### src/rtl/ingress_order_arbiter.sv
// ingress_order_arbiter
//   Feeds the order book's single input port from two FWFT word sources:
//   the UDP input FIFO (src 0) and the UART word FIFO (src 1). Round-robin
//   arbitration with a burst quota, zero-word NOP filtering, and a dump
//   sequencer that drains arbitration, pulses start_dump and waits for the
//   engine to finish.
//
//   Optional feature macro: INGRESS_ARB_STATS_EN builds per-source word
//   counters; without it udp_word_count/uart_word_count are constant 0.
//
// Ports
//   clk_engine, rst_engine           clock, synchronous active-high reset
//   udp_fifo_dout/empty/rd_en        UDP FWFT source (rd_en combinational)
//   uart_fifo_dout/empty/rd_en       UART FWFT source (rd_en combinational)
//   dump_req                         dump request pulse
//   engine_busy                      order book busy
//   ob_input_valid/ob_input_data     word to engine (zero words suppressed)
//   start_dump                       one-cycle dump start
//   dump_active                      high while a dump is in progress
//   dump_timeout_err                 sticky dump timeout flag
//   nop_count                        filtered zero words, saturating
//   udp_word_count/uart_word_count   non-zero words popped per source
module ingress_order_arbiter #(
  parameter int unsigned DATA_W       = 32,
  parameter int unsigned BURST_LEN    = 4,
  parameter int unsigned DUMP_TIMEOUT = 4096,
  parameter int unsigned BUSY_WAIT    = 8
) (
  input  logic              clk_engine,
  input  logic              rst_engine,
  input  logic [DATA_W-1:0] udp_fifo_dout,
  input  logic              udp_fifo_empty,
  output logic              udp_fifo_rd_en,
  input  logic [DATA_W-1:0] uart_fifo_dout,
  input  logic              uart_fifo_empty,
  output logic              uart_fifo_rd_en,
  input  logic              dump_req,
  input  logic              engine_busy,
  output logic              ob_input_valid,
  output logic [DATA_W-1:0] ob_input_data,
  output logic              start_dump,
  output logic              dump_active,
  output logic              dump_timeout_err,
  output logic [15:0]       nop_count,
  output logic [31:0]       udp_word_count,
  output logic [31:0]       uart_word_count
);

  localparam int unsigned BCW = $clog2(BURST_LEN + 1);
  localparam int unsigned TW  = $clog2(DUMP_TIMEOUT + 1);
  localparam logic [BCW-1:0] BURST_MAX      = BCW'(BURST_LEN);
  localparam logic [TW-1:0]  BUSY_WAIT_LAST = TW'(BUSY_WAIT - 1);
  localparam logic [TW-1:0]  TIMEOUT_LAST   = TW'(DUMP_TIMEOUT - 1);

  typedef enum logic [1:0] {
    ARB,
    DUMP_START,
    DUMP_WAIT
  } state_t;

  state_t          state_q, state_d;
  logic            rr_ptr_q;
  logic [BCW-1:0]  burst_cnt_q;
  logic [BCW-1:0]  burst_next;
  logic            dump_pending_q;
  logic [TW-1:0]   wait_cnt_q;
  logic            seen_busy_q;
  logic            err_q;
  logic [15:0]     nop_q;

  logic            pop;
  logic            grant_src;
  logic [DATA_W-1:0] head;
  logic            word_nz;
  logic            dump_done;
  logic            dump_timeout;

  // Arbitration and pop datapath
  always_comb begin
    grant_src = 1'b0;
    if (!udp_fifo_empty && !uart_fifo_empty) grant_src = rr_ptr_q;
    else if (!uart_fifo_empty)               grant_src = 1'b1;

    pop = (state_q == ARB) && !engine_busy && !dump_pending_q &&
          (!udp_fifo_empty || !uart_fifo_empty);

    head    = grant_src ? uart_fifo_dout : udp_fifo_dout;
    word_nz = |head;

    // Burst count the pop would reach; a source change restarts at 1.
    burst_next = (grant_src == rr_ptr_q) ? burst_cnt_q + 1'b1 : BCW'(1);
  end

  assign udp_fifo_rd_en  = pop && !grant_src;
  assign uart_fifo_rd_en = pop &&  grant_src;
  assign ob_input_valid  = pop && word_nz;
  assign ob_input_data   = pop ? head : '0;

  // Dump sequencer next state
  always_comb begin
    state_d      = state_q;
    dump_done    = seen_busy_q && !engine_busy;
    // Phase A: busy never rose in time. Any phase: overall budget spent.
    dump_timeout = (!seen_busy_q && !engine_busy && wait_cnt_q == BUSY_WAIT_LAST) ||
                   (!dump_done && wait_cnt_q == TIMEOUT_LAST);
    unique case (state_q)
      ARB:        if (dump_pending_q && !engine_busy) state_d = DUMP_START;
      DUMP_START: state_d = DUMP_WAIT;
      DUMP_WAIT:  if (dump_done || dump_timeout) state_d = ARB;
      default:    state_d = ARB;
    endcase
  end

  assign start_dump       = (state_q == DUMP_START);
  assign dump_active      = (state_q != ARB);
  assign dump_timeout_err = err_q;
  assign nop_count        = nop_q;

  always_ff @(posedge clk_engine) begin
    if (rst_engine) begin
      state_q        <= ARB;
      rr_ptr_q       <= 1'b0;
      burst_cnt_q    <= '0;
      dump_pending_q <= 1'b0;
      wait_cnt_q     <= '0;
      seen_busy_q    <= 1'b0;
      err_q          <= 1'b0;
      nop_q          <= '0;
    end else begin
      state_q <= state_d;

      // A request in the DUMP_START cycle survives the clear.
      dump_pending_q <= dump_req || (dump_pending_q && state_q != DUMP_START);

      if (state_q == DUMP_WAIT && state_d == DUMP_WAIT) begin
        wait_cnt_q  <= wait_cnt_q + 1'b1;
        seen_busy_q <= seen_busy_q || engine_busy;
      end else begin
        wait_cnt_q  <= '0;
        seen_busy_q <= 1'b0;
      end

      if (state_q == DUMP_WAIT && dump_timeout) err_q <= 1'b1;

      if (pop) begin
        if (burst_next == BURST_MAX) begin
          rr_ptr_q    <= !grant_src;
          burst_cnt_q <= '0;
        end else begin
          rr_ptr_q    <= grant_src;
          burst_cnt_q <= burst_next;
        end
        if (!word_nz && nop_q != '1) nop_q <= nop_q + 16'd1;
      end
    end
  end

`ifdef INGRESS_ARB_STATS_EN
  logic [31:0] udp_cnt_q, uart_cnt_q;

  always_ff @(posedge clk_engine) begin
    if (rst_engine) begin
      udp_cnt_q  <= '0;
      uart_cnt_q <= '0;
    end else begin
      if (udp_fifo_rd_en && word_nz)  udp_cnt_q  <= udp_cnt_q + 32'd1;
      if (uart_fifo_rd_en && word_nz) uart_cnt_q <= uart_cnt_q + 32'd1;
    end
  end

  assign udp_word_count  = udp_cnt_q;
  assign uart_word_count = uart_cnt_q;
`else
  assign udp_word_count  = '0;
  assign uart_word_count = '0;
`endif

endmodule

### config.mk
export PLATFORM = ihp-sg13g2
export DESIGN_NAME = ingress_order_arbiter
export DESIGN_NICKNAME = d
export VERILOG_FILES = /design/src/rtl/ingress_order_arbiter.sv
export SDC_FILE = /design/constraint.sdc
export NUM_CORES = 1
export LEC_CHECK = 0
export BUFFER_PORTS_ARGS = -buffer_cell sg13g2_buf_2
export CAP_MARGIN = 20
export CORE_MARGIN = 25
export CORE_UTILIZATION = 47
export DETAILED_ROUTE_END_ITERATION = 10
export PLACE_DENSITY_LB_ADDON = 0.08
export SETUP_SLACK_MARGIN = 0.4
export SKIP_CTS_REPAIR_TIMING = 1
export SLEW_MARGIN = 5
export SYNTH_ARGS = -nofsm -noshare
export SYNTH_HDL_FRONTEND = slang
export SYNTH_SLANG_ARGS = --single-unit
### constraint.sdc
create_clock -name clk_engine -period 1.7 [get_ports clk_engine]
set_input_delay 0.085 -clock clk_engine [delete_from_list [all_inputs] [get_ports clk_engine]]
set_output_delay 0.085 -clock clk_engine [all_outputs]
set_load 0.05 [all_outputs]
# After elaboration in Yosys (flattened, before gate mapping)
# Index checks and enable logic that the tools add are counted.
dict set report classes {
  muxes 10
  n_eq_ne 9
  bitwise_logic 1
  reduce_logical 34
  addsub 3
}
# cell count
set ops {}
lappend ops {{$mux W32} 2}
lappend ops {{$reduce_or A32 Y1} 1}
lappend ops {{$add A16 B1 Y16 const B} 1}
lappend ops {{$logic_and A1 B1 Y1} 16}
lappend ops {{$ne A16 B16 Y1 const B} 1}
lappend ops {{$add A13 B1 Y13 const B} 1}
lappend ops {{$eq A13 B12 Y1 const B} 1}
lappend ops {{$eq A13 B3 Y1 const B} 1}
lappend ops {{$logic_not A1 Y1} 8}
lappend ops {{$mux W3} 2}
lappend ops {{$pmux W2 S3} 1}
lappend ops {{$logic_or A1 B1 Y1} 5}
lappend ops {{$eq A2 B2 Y1 const B} 2}
lappend ops {{$mux W2} 2}
lappend ops {{$add A3 B1 Y3 const B} 1}
lappend ops {{$eq A3 B3 Y1 const B} 1}
lappend ops {{$mux W1} 3}
lappend ops {{$eq A2 B1 Y1 const B} 1}
lappend ops {{$logic_not A2 Y1} 1}
lappend ops {{$ne A2 B1 Y1 const B} 1}
lappend ops {{$reduce_and A2 Y1} 1}
lappend ops {{$reduce_bool A2 Y1} 1}
lappend ops {{$reduce_or A2 Y1} 1}
lappend ops {{$eq A1 B1 Y1} 1}
lappend ops {{$not A1 Y1} 1}
dict set report totals {
  inputBits 70
  reg_bits 38
  word_cells 65
  output_inout_bits 118
}

# Longest topological paths before layout
# Gate-level depths: netlist (run 1).
dict set report logic_depth {
  ltp_word 12
  ltp_mapped 9
  depth_no_buf 6
}

# Worst setup path before layout (run 1)
# OpenSTA, ideal clock, no wires.
dict set report synth_timing {
  path_type {flip-flop to flip-flop}
  start {register rr_ptr_q}
  end {register nop_q[5] (netlist: nop_count[5])}
  path_stages_with_launch 10
  setup_time_ns 0.122
  arrival_ns 1.563
  path_buffers 3
  path_slack_ns 0.015
  synth_period_minus_slack_ns 1.685
  cell_sequence {dfrbpq_1 -> nor2_1 -> or2_1 -> buf_1 -> nor2_1 -> a22oi_1 -> buf_1 -> buf_1 -> nor3_1 -> mux2_1}
}
dict set report synth_via {
  elab_chain_cells 6
}
# element line_no
set synth_rtl {}
lappend synth_rtl {{start, declared} 62} ;# logic rr_ptr_q;
lappend synth_rtl {{start signal, assigned} 147} ;# rr_ptr_q <= !grant_src;
lappend synth_rtl {{start signal, assigned} 150} ;# rr_ptr_q <= grant_src;
lappend synth_rtl {{$mux W1} 81} ;# if (!udp_fifo_empty && !uart_fifo_empty) grant_src = rr_ptr_q;
lappend synth_rtl {{$mux W32} 87} ;# head = grant_src ? uart_fifo_dout : udp_fifo_dout;
lappend synth_rtl {{$reduce_or A32 Y1} 88} ;# word_nz = |head;
lappend synth_rtl {{$logic_not A1 Y1} 153} ;# if (!word_nz && nop_q != '1) nop_q <= nop_q + 16'd1;
lappend synth_rtl {{$logic_and A1 B1 Y1} 153}
lappend synth_rtl {{$reduce_and A2 Y1 (no source line)} -}
lappend synth_rtl {{end signal, assigned} 153}
lappend synth_rtl {{end, declared} 69} ;# logic [15:0] nop_q;
# No other way between the ends.
# A chain may end at the register's enable or synchronous reset.

# Worst setup path after layout (run 1)
dict set report layout_timing {
  start {register wait_cnt_q[0]}
  end {register wait_cnt_q[12]}
}
dict set report layout_via {
  elab_chain_cells 10
}
# element line_no
set layout_rtl {}
lappend layout_rtl {{start, declared} 66} ;# logic [TW-1:0] wait_cnt_q;
lappend layout_rtl {{start signal, assigned} 136} ;# wait_cnt_q <= wait_cnt_q + 1'b1;
lappend layout_rtl {{$eq A13 B3 Y1 or $eq A13 B12 Y1 (tied branches)} {104, 105}}
lappend layout_rtl {{$logic_and A1 B1 Y1, on equally long branches} {104, 105}}
lappend layout_rtl {{$logic_or A1 B1 Y1} 104} ;# dump_timeout = (!seen_busy_q && !engine_busy && wait_cnt_q == BUSY_WAIT_LAST) ||
lappend layout_rtl {{$logic_or A1 B1 Y1} 109} ;# DUMP_WAIT: if (dump_done || dump_timeout) state_d = ARB;
lappend layout_rtl {{$mux W2} 109}
lappend layout_rtl {{$pmux W2 S3} 106} ;# unique case (state_q)
lappend layout_rtl {{$eq A2 B2 Y1} 135} ;# if (state_q == DUMP_WAIT && state_d == DUMP_WAIT) begin
lappend layout_rtl {{$logic_and A1 B1 Y1} 135}
lappend layout_rtl {{$not A1 Y1 (no source line)} -}
lappend layout_rtl {{$reduce_or A2 Y1 (no source line)} -}
# Several ways; a longest one is shown, not always the timed one.

==> results.py, run 1 <==
metrics = {
    "outcome": {
        "status": "finished clean",
    },
    "global_route": {
        "grt_util_all_layers_pct": 8.22,
        "first_global_vias": 3165,
        "grt_pass1_wl_mm": 22.2,
        "grt_overflow": 0,
        "grt_antenna_before_repair": 0,
        "grt_max_degree": 9,
    },
    "logic_synthesis": {
        "synth_compound_area_share_pct": 9.58,
        "yosysUniqueCellTypes": 30,
        "yosys_register_bits": 38,
        "synth_common_cells": "82 x buf_1, 79 x nand2_1, 45 x nor2_1",
        "synthSimpleGateAreaFrac_pct": 33.0,
        "synth_comb_area_leader": "simple AND/OR/NAND/NOR gates",
        "synthMuxAreaShare_pct": 4.15,
        "synth_area_um2": 5250,
        "synth.most_common_cell": "buf_1",
        "synth_largest_area_cell": "dfrbpq_1",
        "synth_area_per_cell_um2": 12.5,
        "synth_area_leaders": "dfrbpq_1 35%, buf_1 11%, nand2_1 11%",
        "ys_warn_count": 1,
        "netlist.area_leader.share_pct": 35.5,
        "synth-main-ff-cell": "dfrbpq_1",
        "synth_xor_area_share_pct": 3.32,
        "netlist_instances": 418,
        "seq_area_frac_synth_pct": 35.5,
    },
    "sta": {
        "fmaxAchievable_mhz": 726,
        "setup_viol": 0,
        "timing.final.crit_share_pct": 81.0,
        "drv_slew": 0,
        "worst_slack_ps": 323,
        "drv_fanout": 0,
        "setup_tns_ps": 0,
        "hold_violations": 0,
        "worst_pin_slew_ps": 272,
        "rsz0062_at_grt": "yes",
        "fin_crit_ps": 1380,
        "max-slew-margin-rel_pct": 89.2,
        "finalClockSkew_ps": 6.66,
    },
    "clock_network": {
        "clock-sinks": 38,
        "cts_max_level": 3,
        "clock_latency_ps": 230,
        "cts_buffer_depth": 2,
        "numCtsBuffers": 9,
        "cts_tree": "done",
        "clkTransAtPathRegs_ps": 40,
        "clockRootBuffer": "buf_4",
    },
    "drt": {
        "antenna_left": 0,
        "drc": 0,
        "drtIter0Drc": 291,
        "firstDrtPassIters": 4,
        "totalWireLength_mm": 17.4,
        "viasPerCell": 5.28,
        "wire_per_inst_um": 26.6,
        "via_count": 3449,
    },
    "worst_setup_path": {
        "path_buf_inv": 5,
        "cp-start-kind": "flip-flop",
        "crit_chain": "nand4_1 -> nor4_2 -> nand4_1 -> buf_1 -> buf_1 -> buf_1 -> buf_1 -> buf_1 -> xor2_1 -> nor2_2",
        "cp-startpoint": "wait_cnt_q[0]$_SDFF_PP0_",
        "cpMostUsedCell": "buf_1",
        "cp.depth": 10,
        "endpoint_kind": "flip-flop",
        "slowest_stage": "dfrbpq_2",
        "critPathRequiredTime_ps": 1810,
        "criticalPathCategory": "flip-flop to flip-flop",
        "cp.arrival_ps": 1490,
        "r2r_end": "wait_cnt_q[12]$_SDFF_PP0_",
        "worstReg2RegStart": "wait_cnt_q[0]$_SDFF_PP0_",
        "worstRegToRegCells": 10,
        "crit_fanout": 5,
        "r2r_setup_slack_ps": 320,
        "crit_end": "wait_cnt_q[12]$_SDFF_PP0_",
        "max_stage_delay_ps": 210,
        "crit_family": "simple AND/OR/NAND/NOR gates",
    },
    "placement": {
        "pre_cts_ws_ps": 134,
        "place.gp.congestion": 0.629,
        "dp_hpwl_mm": 13.1,
        "io_buffers": 123,
    },
    "layout": {
        "nets": 719,
        "antennaDiodeCount": 0,
        "regArea_um2": 1890,
        "multiInputGateArea_um2": 2980,
        "area_delta_synth_final_pct": 58.6,
        "drive_gt1_share_pct": 36.4,
        "fill_cells": 455,
    },
    "floorplan": {
        "nWellTaps": 0,
        "die_h_um": 156,
        "start_util_pct": 48.9,
        "num_rows": 27,
        "io_pins": 188,
        "coreArea_um2": 10700,
        "dieArea_um2": 24200,
        "die_w_um": 156,
    },
    "hold_path": {
        "whs_path_depth": 2,
        "hold_class": "input pin to flip-flop",
    },
    "pwr": {
        "powerDensity_nw_per_um2": 273,
        "vdd_drop_max_v": 0.00388,
        "p_leak_nw": 222,
    },
    "job": {
        "maxCapViolations": 0,
    },
}
-- registers in the layout, summed over array words and instances, names as in the netlist --
| register | cells |
|---|---|
| burst_cnt_q | 3 |
| dump_pending_q | 1 |
| dump_timeout_err | 1 |
| nop_count | 16 |
| rr_ptr_q | 1 |
| seen_busy_q | 1 |
| state_q | 2 |
| wait_cnt_q | 13 |
-- worst min-delay path by stage --
stage                           start                   endpoint  slack [ps]
final                     engine_busy      state_q[0]$_SDFF_PP0_          30
after detailed placement     dump_req  dump_pending_q$_SDFF_PP0_         250
after global placement       dump_req  dump_pending_q$_SDFF_PP0_         250
after global routing      engine_busy      state_q[0]$_SDFF_PP0_          10
after CTS                    dump_req  dump_pending_q$_SDFF_PP0_          10
after floorplan           engine_busy      state_q[0]$_SDFF_PP0_         150
-- power breakdown --
group / internal (W) / switching [W] / total [W]
sequential: 0.00122 / 0.00000472 / 0.00122
combinational: 0.000211 / 0.000400 / 0.000611
clock: 0.000224 / 0.000214 / 0.000438
total: 0.00165 / 0.000619 / 0.00227
-- per-stage QoR --
step | total power, W | hold slack [ps] | util (%) | area [um2] | std cells
2_1_floorplan | 0.00158 | 146 | - | 6220 | 518
3_3_place_gp | 0.00168 | 246 | 63.3 | 6790 | 583
3_5_place_dp | 0.00168 | 251 | 63.3 | 6790 | 583
4_1_cts | 0.00212 | 12.8 | 64.9 | 6960 | 598
5_1_grt | 0.00235 | 12.0 | 77.6 | 8320 | 653
6_report | 0.00227 | 29.3 | 77.6 | 8320 | 653
-- metal layers --
| layer | GRT usage, % | part of all wire (%) | wire length, um | vias to the layer above |
|---|---|---|---|---|
| Metal5 | 0 | 0.011 | 2 | - |
| Metal3 | 14.1 | 45 | 7850 | 122 |
| Metal1 | - | - | - | 1727 |
| Metal4 | 0 | 4.1 | 711 | 2 |
| Metal2 | 19.3 | 51 | 8830 | 1598 |
-- cell families (layout without fill, tap and decap cells) --
kind of cell / count (synthesis) / count (layout)
other cells: 2 / 102
simple gates: 202 / 202
compound gates: 54 / 54
mux: 12 / 12
buf+inv: 98 / 233
flops: 38 / 38
xor+xnor: 12 / 12
-- layout make-up --
cell class,instances,share of cell area [%]
tie cells,102,8.90
repair buffers,205,29.7
flip-flops and latches,38,22.7
clock buffers,13,1.92
multi-input cells,280,35.8
inverters,13,0.850
clock inverters,2,0.131
-- placed cells by master (no fill, tap or decap), types with 2 or more instances in the layout --
master and count:
buf_2 101, nand2_1 72, tielo 64, buf_1 60, tiehi 38, buf_8 36
nor2_1 30, a21oi_2 29, dfrbpq_1 23, nor4_1 20, buf_4 16, inv_1 15
nor2_2 15, dfrbpq_2 15, a21oi_1 12, mux2_1 12, nor2b_1 10, o21ai_1 10
nand4_1 9, nor4_2 8, nand2_2 7, or3_1 7, xnor2_1 7, nand2b_1 5
nor3_2 5, xor2_1 5, or2_1 4, buf_16 4, a221oi_1 2, and2_1 2
nand3_1 2
No activity file was read; power rests on OpenSTA's default activity.
==> inputs of run 2 (changes only) <==
Clock period 1.7 ns to 1.34 ns, I/O delays scaled along.
==> results.py, run 2 (synthesis gave the netlist of run 1 again) <==
metrics = {
    "floorplan": {
        "num_rows": 27,
        "io_pins": 188,
        "coreArea_um2": 10700,
        "start_util_pct": 48.9,
        "dieArea_um2": 24200,
        "die_h_um": 156,
        "die_w_um": 156,
        "nWellTaps": 0,
    },
    "drt": {
        "totalWireLength_mm": 18.7,
        "antenna_left": 0,
        "drtIter0Drc": 294,
        "viasPerCell": 5.32,
        "drc": 0,
        "firstDrtPassIters": 4,
        "wire_per_inst_um": 28.0,
        "via_count": 3546,
    },
    "global_route": {
        "grt_overflow": 0,
        "first_global_vias": 3339,
        "grt_util_all_layers_pct": 8.54,
        "grt_pass1_wl_mm": 22.9,
        "grt_max_degree": 9,
        "grt_antenna_before_repair": 0,
    },
    "worst_setup_path": {
        "criticalPathCategory": "flip-flop to flip-flop",
        "endpoint_kind": "flip-flop",
        "crit_chain": "nor3_2 -> nand2_2 -> buf_2 -> nor2_2 -> a22oi_1 -> buf_4 -> buf_16 -> or3_1 -> mux2_1",
        "critPathRequiredTime_ps": 1440,
        "slowest_stage": "dfrbpq_2",
        "cp.arrival_ps": 1450,
        "crit_fanout": 8,
        "path_buf_inv": 3,
        "r2r_setup_slack_ps": -10,
        "crit_family": "simple AND/OR/NAND/NOR gates",
        "max_stage_delay_ps": 200,
        "cp-start-kind": "flip-flop",
    },
    "sta": {
        "fin_crit_ps": 1350,
        "hold_violations": 0,
        "fmaxAchievable_mhz": 739,
        "worst_slack_ps": -12.4,
        "hold_slack_ps": 104,
        "worst_pin_slew_ps": 243,
        "finalClockSkew_ps": 7.13,
        "drv_fanout": 0,
        "drv_slew": 0,
        "setup_viol": 3,
        "rsz0062_at_grt": "yes",
        "max-slew-margin-rel_pct": 90.3,
        "timing.final.crit_share_pct": 101,
    },
    "job": {
        "maxCapViolations": 0,
    },
    "layout": {
        "most-common-layout-cells": "98 x buf_2, 64 x tielo, 59 x buf_1",
        "nets": 732,
        "fin_cells": 667,
        "drive_gt1_share_pct": 42.4,
        "largest_reg_flops": 16,
        "layout_commonest_cell": "buf_2",
        "final_util_pct": 84.2,
        "antennaDiodeCount": 0,
        "area_delta_synth_final_pct": 72.1,
    },
    "outcome": {
        "failed_checks": "setup timing",
        "status": "complete, but fails checks",
    },
    "placement": {
        "dpl.cell_count": 610,
        "io_buffers": 123,
        "pre_cts_ws_ps": -52.2,
        "dp_hpwl_mm": 13.5,
        "place.gp.congestion": 0.611,
    },
    "hold_path": {
        "hold_class": "input pin to flip-flop",
    },
    "clock_network": {
        "clockRootBuffer": "buf_4",
        "cts_max_level": 3,
        "clkTransAtPathRegs_ps": 50,
        "numCtsBuffers": 9,
        "cts_buffer_depth": 2,
        "clock_latency_ps": 220,
        "cts_tree": "done",
        "clock-sinks": 38,
    },
    "pwr": {
        "vdd_drop_max_v": 0.00353,
        "p_leak_nw": 202,
        "powerDensity_nw_per_um2": 333,
        "power_w": 0.00300,
    },
}
## run 2: changes by cell type in the layout (fill, tap and decap cells not counted), moves of 5 or more
cell     change
a21oi_1      -9
buf_4        -5
nor2_2       +6
a21oi_2      +9
nand2_1     -18
nand2_2     +18
buf_16       +7
nor2_1       -6
buf_8       +15
## run 2: layer usage
layer | vias to the layer above | global-route usage, % | routed length, um
Metal5 | - | 0 | 0
Metal4 | 0 | 0 | 1130
Metal3 | 181 | 14.4 | 7990
Metal2 | 1610 | 20.4 | 9580
Metal1 | 1755 | - | -
## run 2: metrics by stage
step                setup TNS, ps  instance area, um2
floorplan                   -7.30                6440
global placement             -194                7240
detailed placement           -325                7240
CTS                         -1670                7420
global route                 -873                9030
finish                      -22.9                9030
## run 2: path summary, 6_finish.rpt
path                                               startpoint                             to  cells after the start
worst max-delay path                    state_q[1]$_SDFF_PP0_      nop_count[9]$_SDFFE_PP0P_                      9
worst min-delay path                               rst_engine      nop_count[8]$_SDFFE_PP0P_                      3
worst max register to register          state_q[1]$_SDFF_PP0_      nop_count[9]$_SDFFE_PP0P_                      9
worst min register to register  dump_timeout_err$_SDFFE_PP0P_  dump_timeout_err$_SDFFE_PP0P_                      2
## run 2: cell type report
type	count	area, um2
clock inverter	2	10.9
clock buffer	14	167
multi-input combinational	280	3110
sequential	38	1890
tie	102	740
fill	381	1700
timing repair buffer	218	3040
inverter	13	70.8
## run 2: where the power goes
group,switching [W],internal (W),total [W]
clock,0.000264,0.000292,0.000556
sequential,0.00000652,0.00155,0.00155
combinational,0.000544,0.000351,0.000895
## run 2: worst min-delay path: cells and delay by family
family	cells	cell delay, ps
multiplexers	1	100
buffers and inverters	1	80
AND/OR/NAND/NOR	1	40
==> inputs of run 3 (changes only) <==
Settings changed: SETUP_SLACK_MARGIN 0.4 to 0.3.
==> results.py, run 3 (synthesis gave the netlist of run 1 again) <==
metrics = {
    "floorplan": {
        "die_h_um": 156,
        "start_util_pct": 48.9,
        "die_w_um": 156,
        "dieArea_um2": 24200,
        "nWellTaps": 0,
        "coreArea_um2": 10700,
        "num_rows": 27,
        "io_pins": 188,
    },
    "clock_network": {
        "clockRootBuffer": "buf_4",
        "cts_tree": "done",
        "cts_max_level": 3,
        "numCtsBuffers": 9,
        "cts_buffer_depth": 2,
        "clock-sinks": 38,
        "clkTransAtPathRegs_ps": 40,
        "clock_latency_ps": 220,
    },
    "drt": {
        "viasPerCell": 5.24,
        "totalWireLength_mm": 17.0,
        "wire_per_inst_um": 26.4,
        "via_count": 3372,
        "antenna_left": 0,
        "drc": 0,
        "drtIter0Drc": 246,
        "firstDrtPassIters": 4,
    },
    "worst_setup_path": {
        "criticalPathCategory": "input pin to flip-flop",
        "slowest_stage": "nor4_1",
        "crit_fanout": 8,
        "cp.arrival_ps": 1390,
        "crit_chain": "buf_2 -> nor4_1 -> nand4_1 -> nor2_1 -> a22oi_1 -> buf_8 -> nor4_2 -> mux2_1",
        "path_buf_inv": 2,
        "critPathRequiredTime_ps": 1440,
        "endpoint_kind": "flip-flop",
        "r2r_setup_slack_ps": 60,
        "crit_family": "simple AND/OR/NAND/NOR gates",
        "max_stage_delay_ps": 230,
        "cp-start-kind": "input pin",
    },
    "sta": {
        "drv_slew": 0,
        "hold_violations": 0,
        "drv_fanout": 0,
        "rsz0062_at_grt": "yes",
        "finalClockSkew_ps": 6.50,
        "fin_crit_ps": 1290,
        "setup_viol": 0,
        "worst_pin_slew_ps": 232,
        "max-slew-margin-rel_pct": 90.7,
        "fmaxAchievable_mhz": 774,
        "timing.final.crit_share_pct": 96.4,
    },
    "outcome": {
        "status": "finished clean",
    },
    "pwr": {
        "p_leak_nw": 212,
        "power_w": 0.00289,
        "vdd_drop_max_v": 0.00565,
        "powerDensity_nw_per_um2": 343,
    },
    "placement": {
        "io_buffers": 123,
        "dpl.cell_count": 607,
        "dp_hpwl_mm": 13.5,
        "place.gp.congestion": 0.610,
    },
    "global_route": {
        "first_global_vias": 3177,
        "grt_util_all_layers_pct": 8.43,
        "metal4_usage_pct": 0.151,
        "grt_pass1_wl_mm": 22.6,
        "grt_antenna_before_repair": 0,
        "top_usage_layer": "Metal2",
        "grt_max_degree": 9,
        "grt_overflow": 0,
        "grtUsagemetal3_pct": 11.6,
        "grt_use_metal2_pct": 23.3,
    },
    "layout": {
        "fin_cells": 643,
        "nets": 708,
        "antennaDiodeCount": 0,
        "drive_gt1_share_pct": 41.4,
        "area_delta_synth_final_pct": 60.6,
        "multiInputGateArea_um2": 3080,
        "most-common-layout-cells": "96 x buf_2, 64 x tielo, 58 x nand2_1",
        "layout_commonest_cell": "buf_2",
        "largest_reg_flops": 16,
        "regArea_um2": 1890,
        "fill_cells": 481,
    },
    "job": {
        "maxCapViolations": 0,
    },
    "hold_path": {
        "hold_class": "input pin to flip-flop",
    },
}
run 3: cell types whose count changed in the layout (fill, tap and decap cells not counted), sizes merged:
cell,before,now
buf,230,207
dlygate4sd3,2,1
run 3: path summary, 6_finish.rpt:
check / cells after the start / startpoint / to
max: 8 / uart_fifo_dout[1] / nop_count[6]$_SDFFE_PP0P_
min: 3 / dump_req / dump_pending_q$_SDFF_PP0_
max reg2reg: 7 / wait_cnt_q[3]$_SDFF_PP0_ / wait_cnt_q[11]$_SDFF_PP0_
min reg2reg: 2 / dump_timeout_err$_SDFFE_PP0P_ / dump_timeout_err$_SDFFE_PP0P_
run 3: worst min-delay path: stages:
cell and delay [ps]:
buf_2 60, a21oi_1 40, nor2_1 30
run 3: final cells by class:
type,instances,share of cell area (%)
tie cells,102,8.79
inverters,13,0.840
repair buffers,194,29.3
multi-input cells,280,36.5
clock inverters,2,0.129
flip-flops and latches,38,22.4
clock buffers,14,1.98
run 3: per-stage QoR:
step / worst slack [ps] / util [%] / hold WS, ps / cell area [um2] / TNS (ps)
4_1_cts: -266 / 68.5 / 2.98 / 7340 / -5340
3_3_place_gp: -65.5 / 66.8 / 234 / 7170 / -567
6_report: 48.2 / 78.5 / 13.9 / 8420 / 0
3_5_place_dp: -90.3 / 66.8 / 244 / 7170 / -772
2_1_floorplan: -6.53 / - / 128 / 6400 / -7.60
5_1_grt: -19.7 / 78.5 / 5.19 / 8420 / -70.5
run 3: layer usage:
metal	up-vias	wire, um
Metal3	137	6200
Metal1	1713	-
Metal4	0	847
Metal5	-	0
Metal2	1522	9940
run 3: power breakdown:
part / switching, W / total, W / internal (W)
clock: 0.000260 / 0.000552 / 0.000292
combinational: 0.000508 / 0.000784 / 0.000275
sequential: 0.00000644 / 0.00155 / 0.00155
total: 0.000774 / 0.00289 / 0.00211
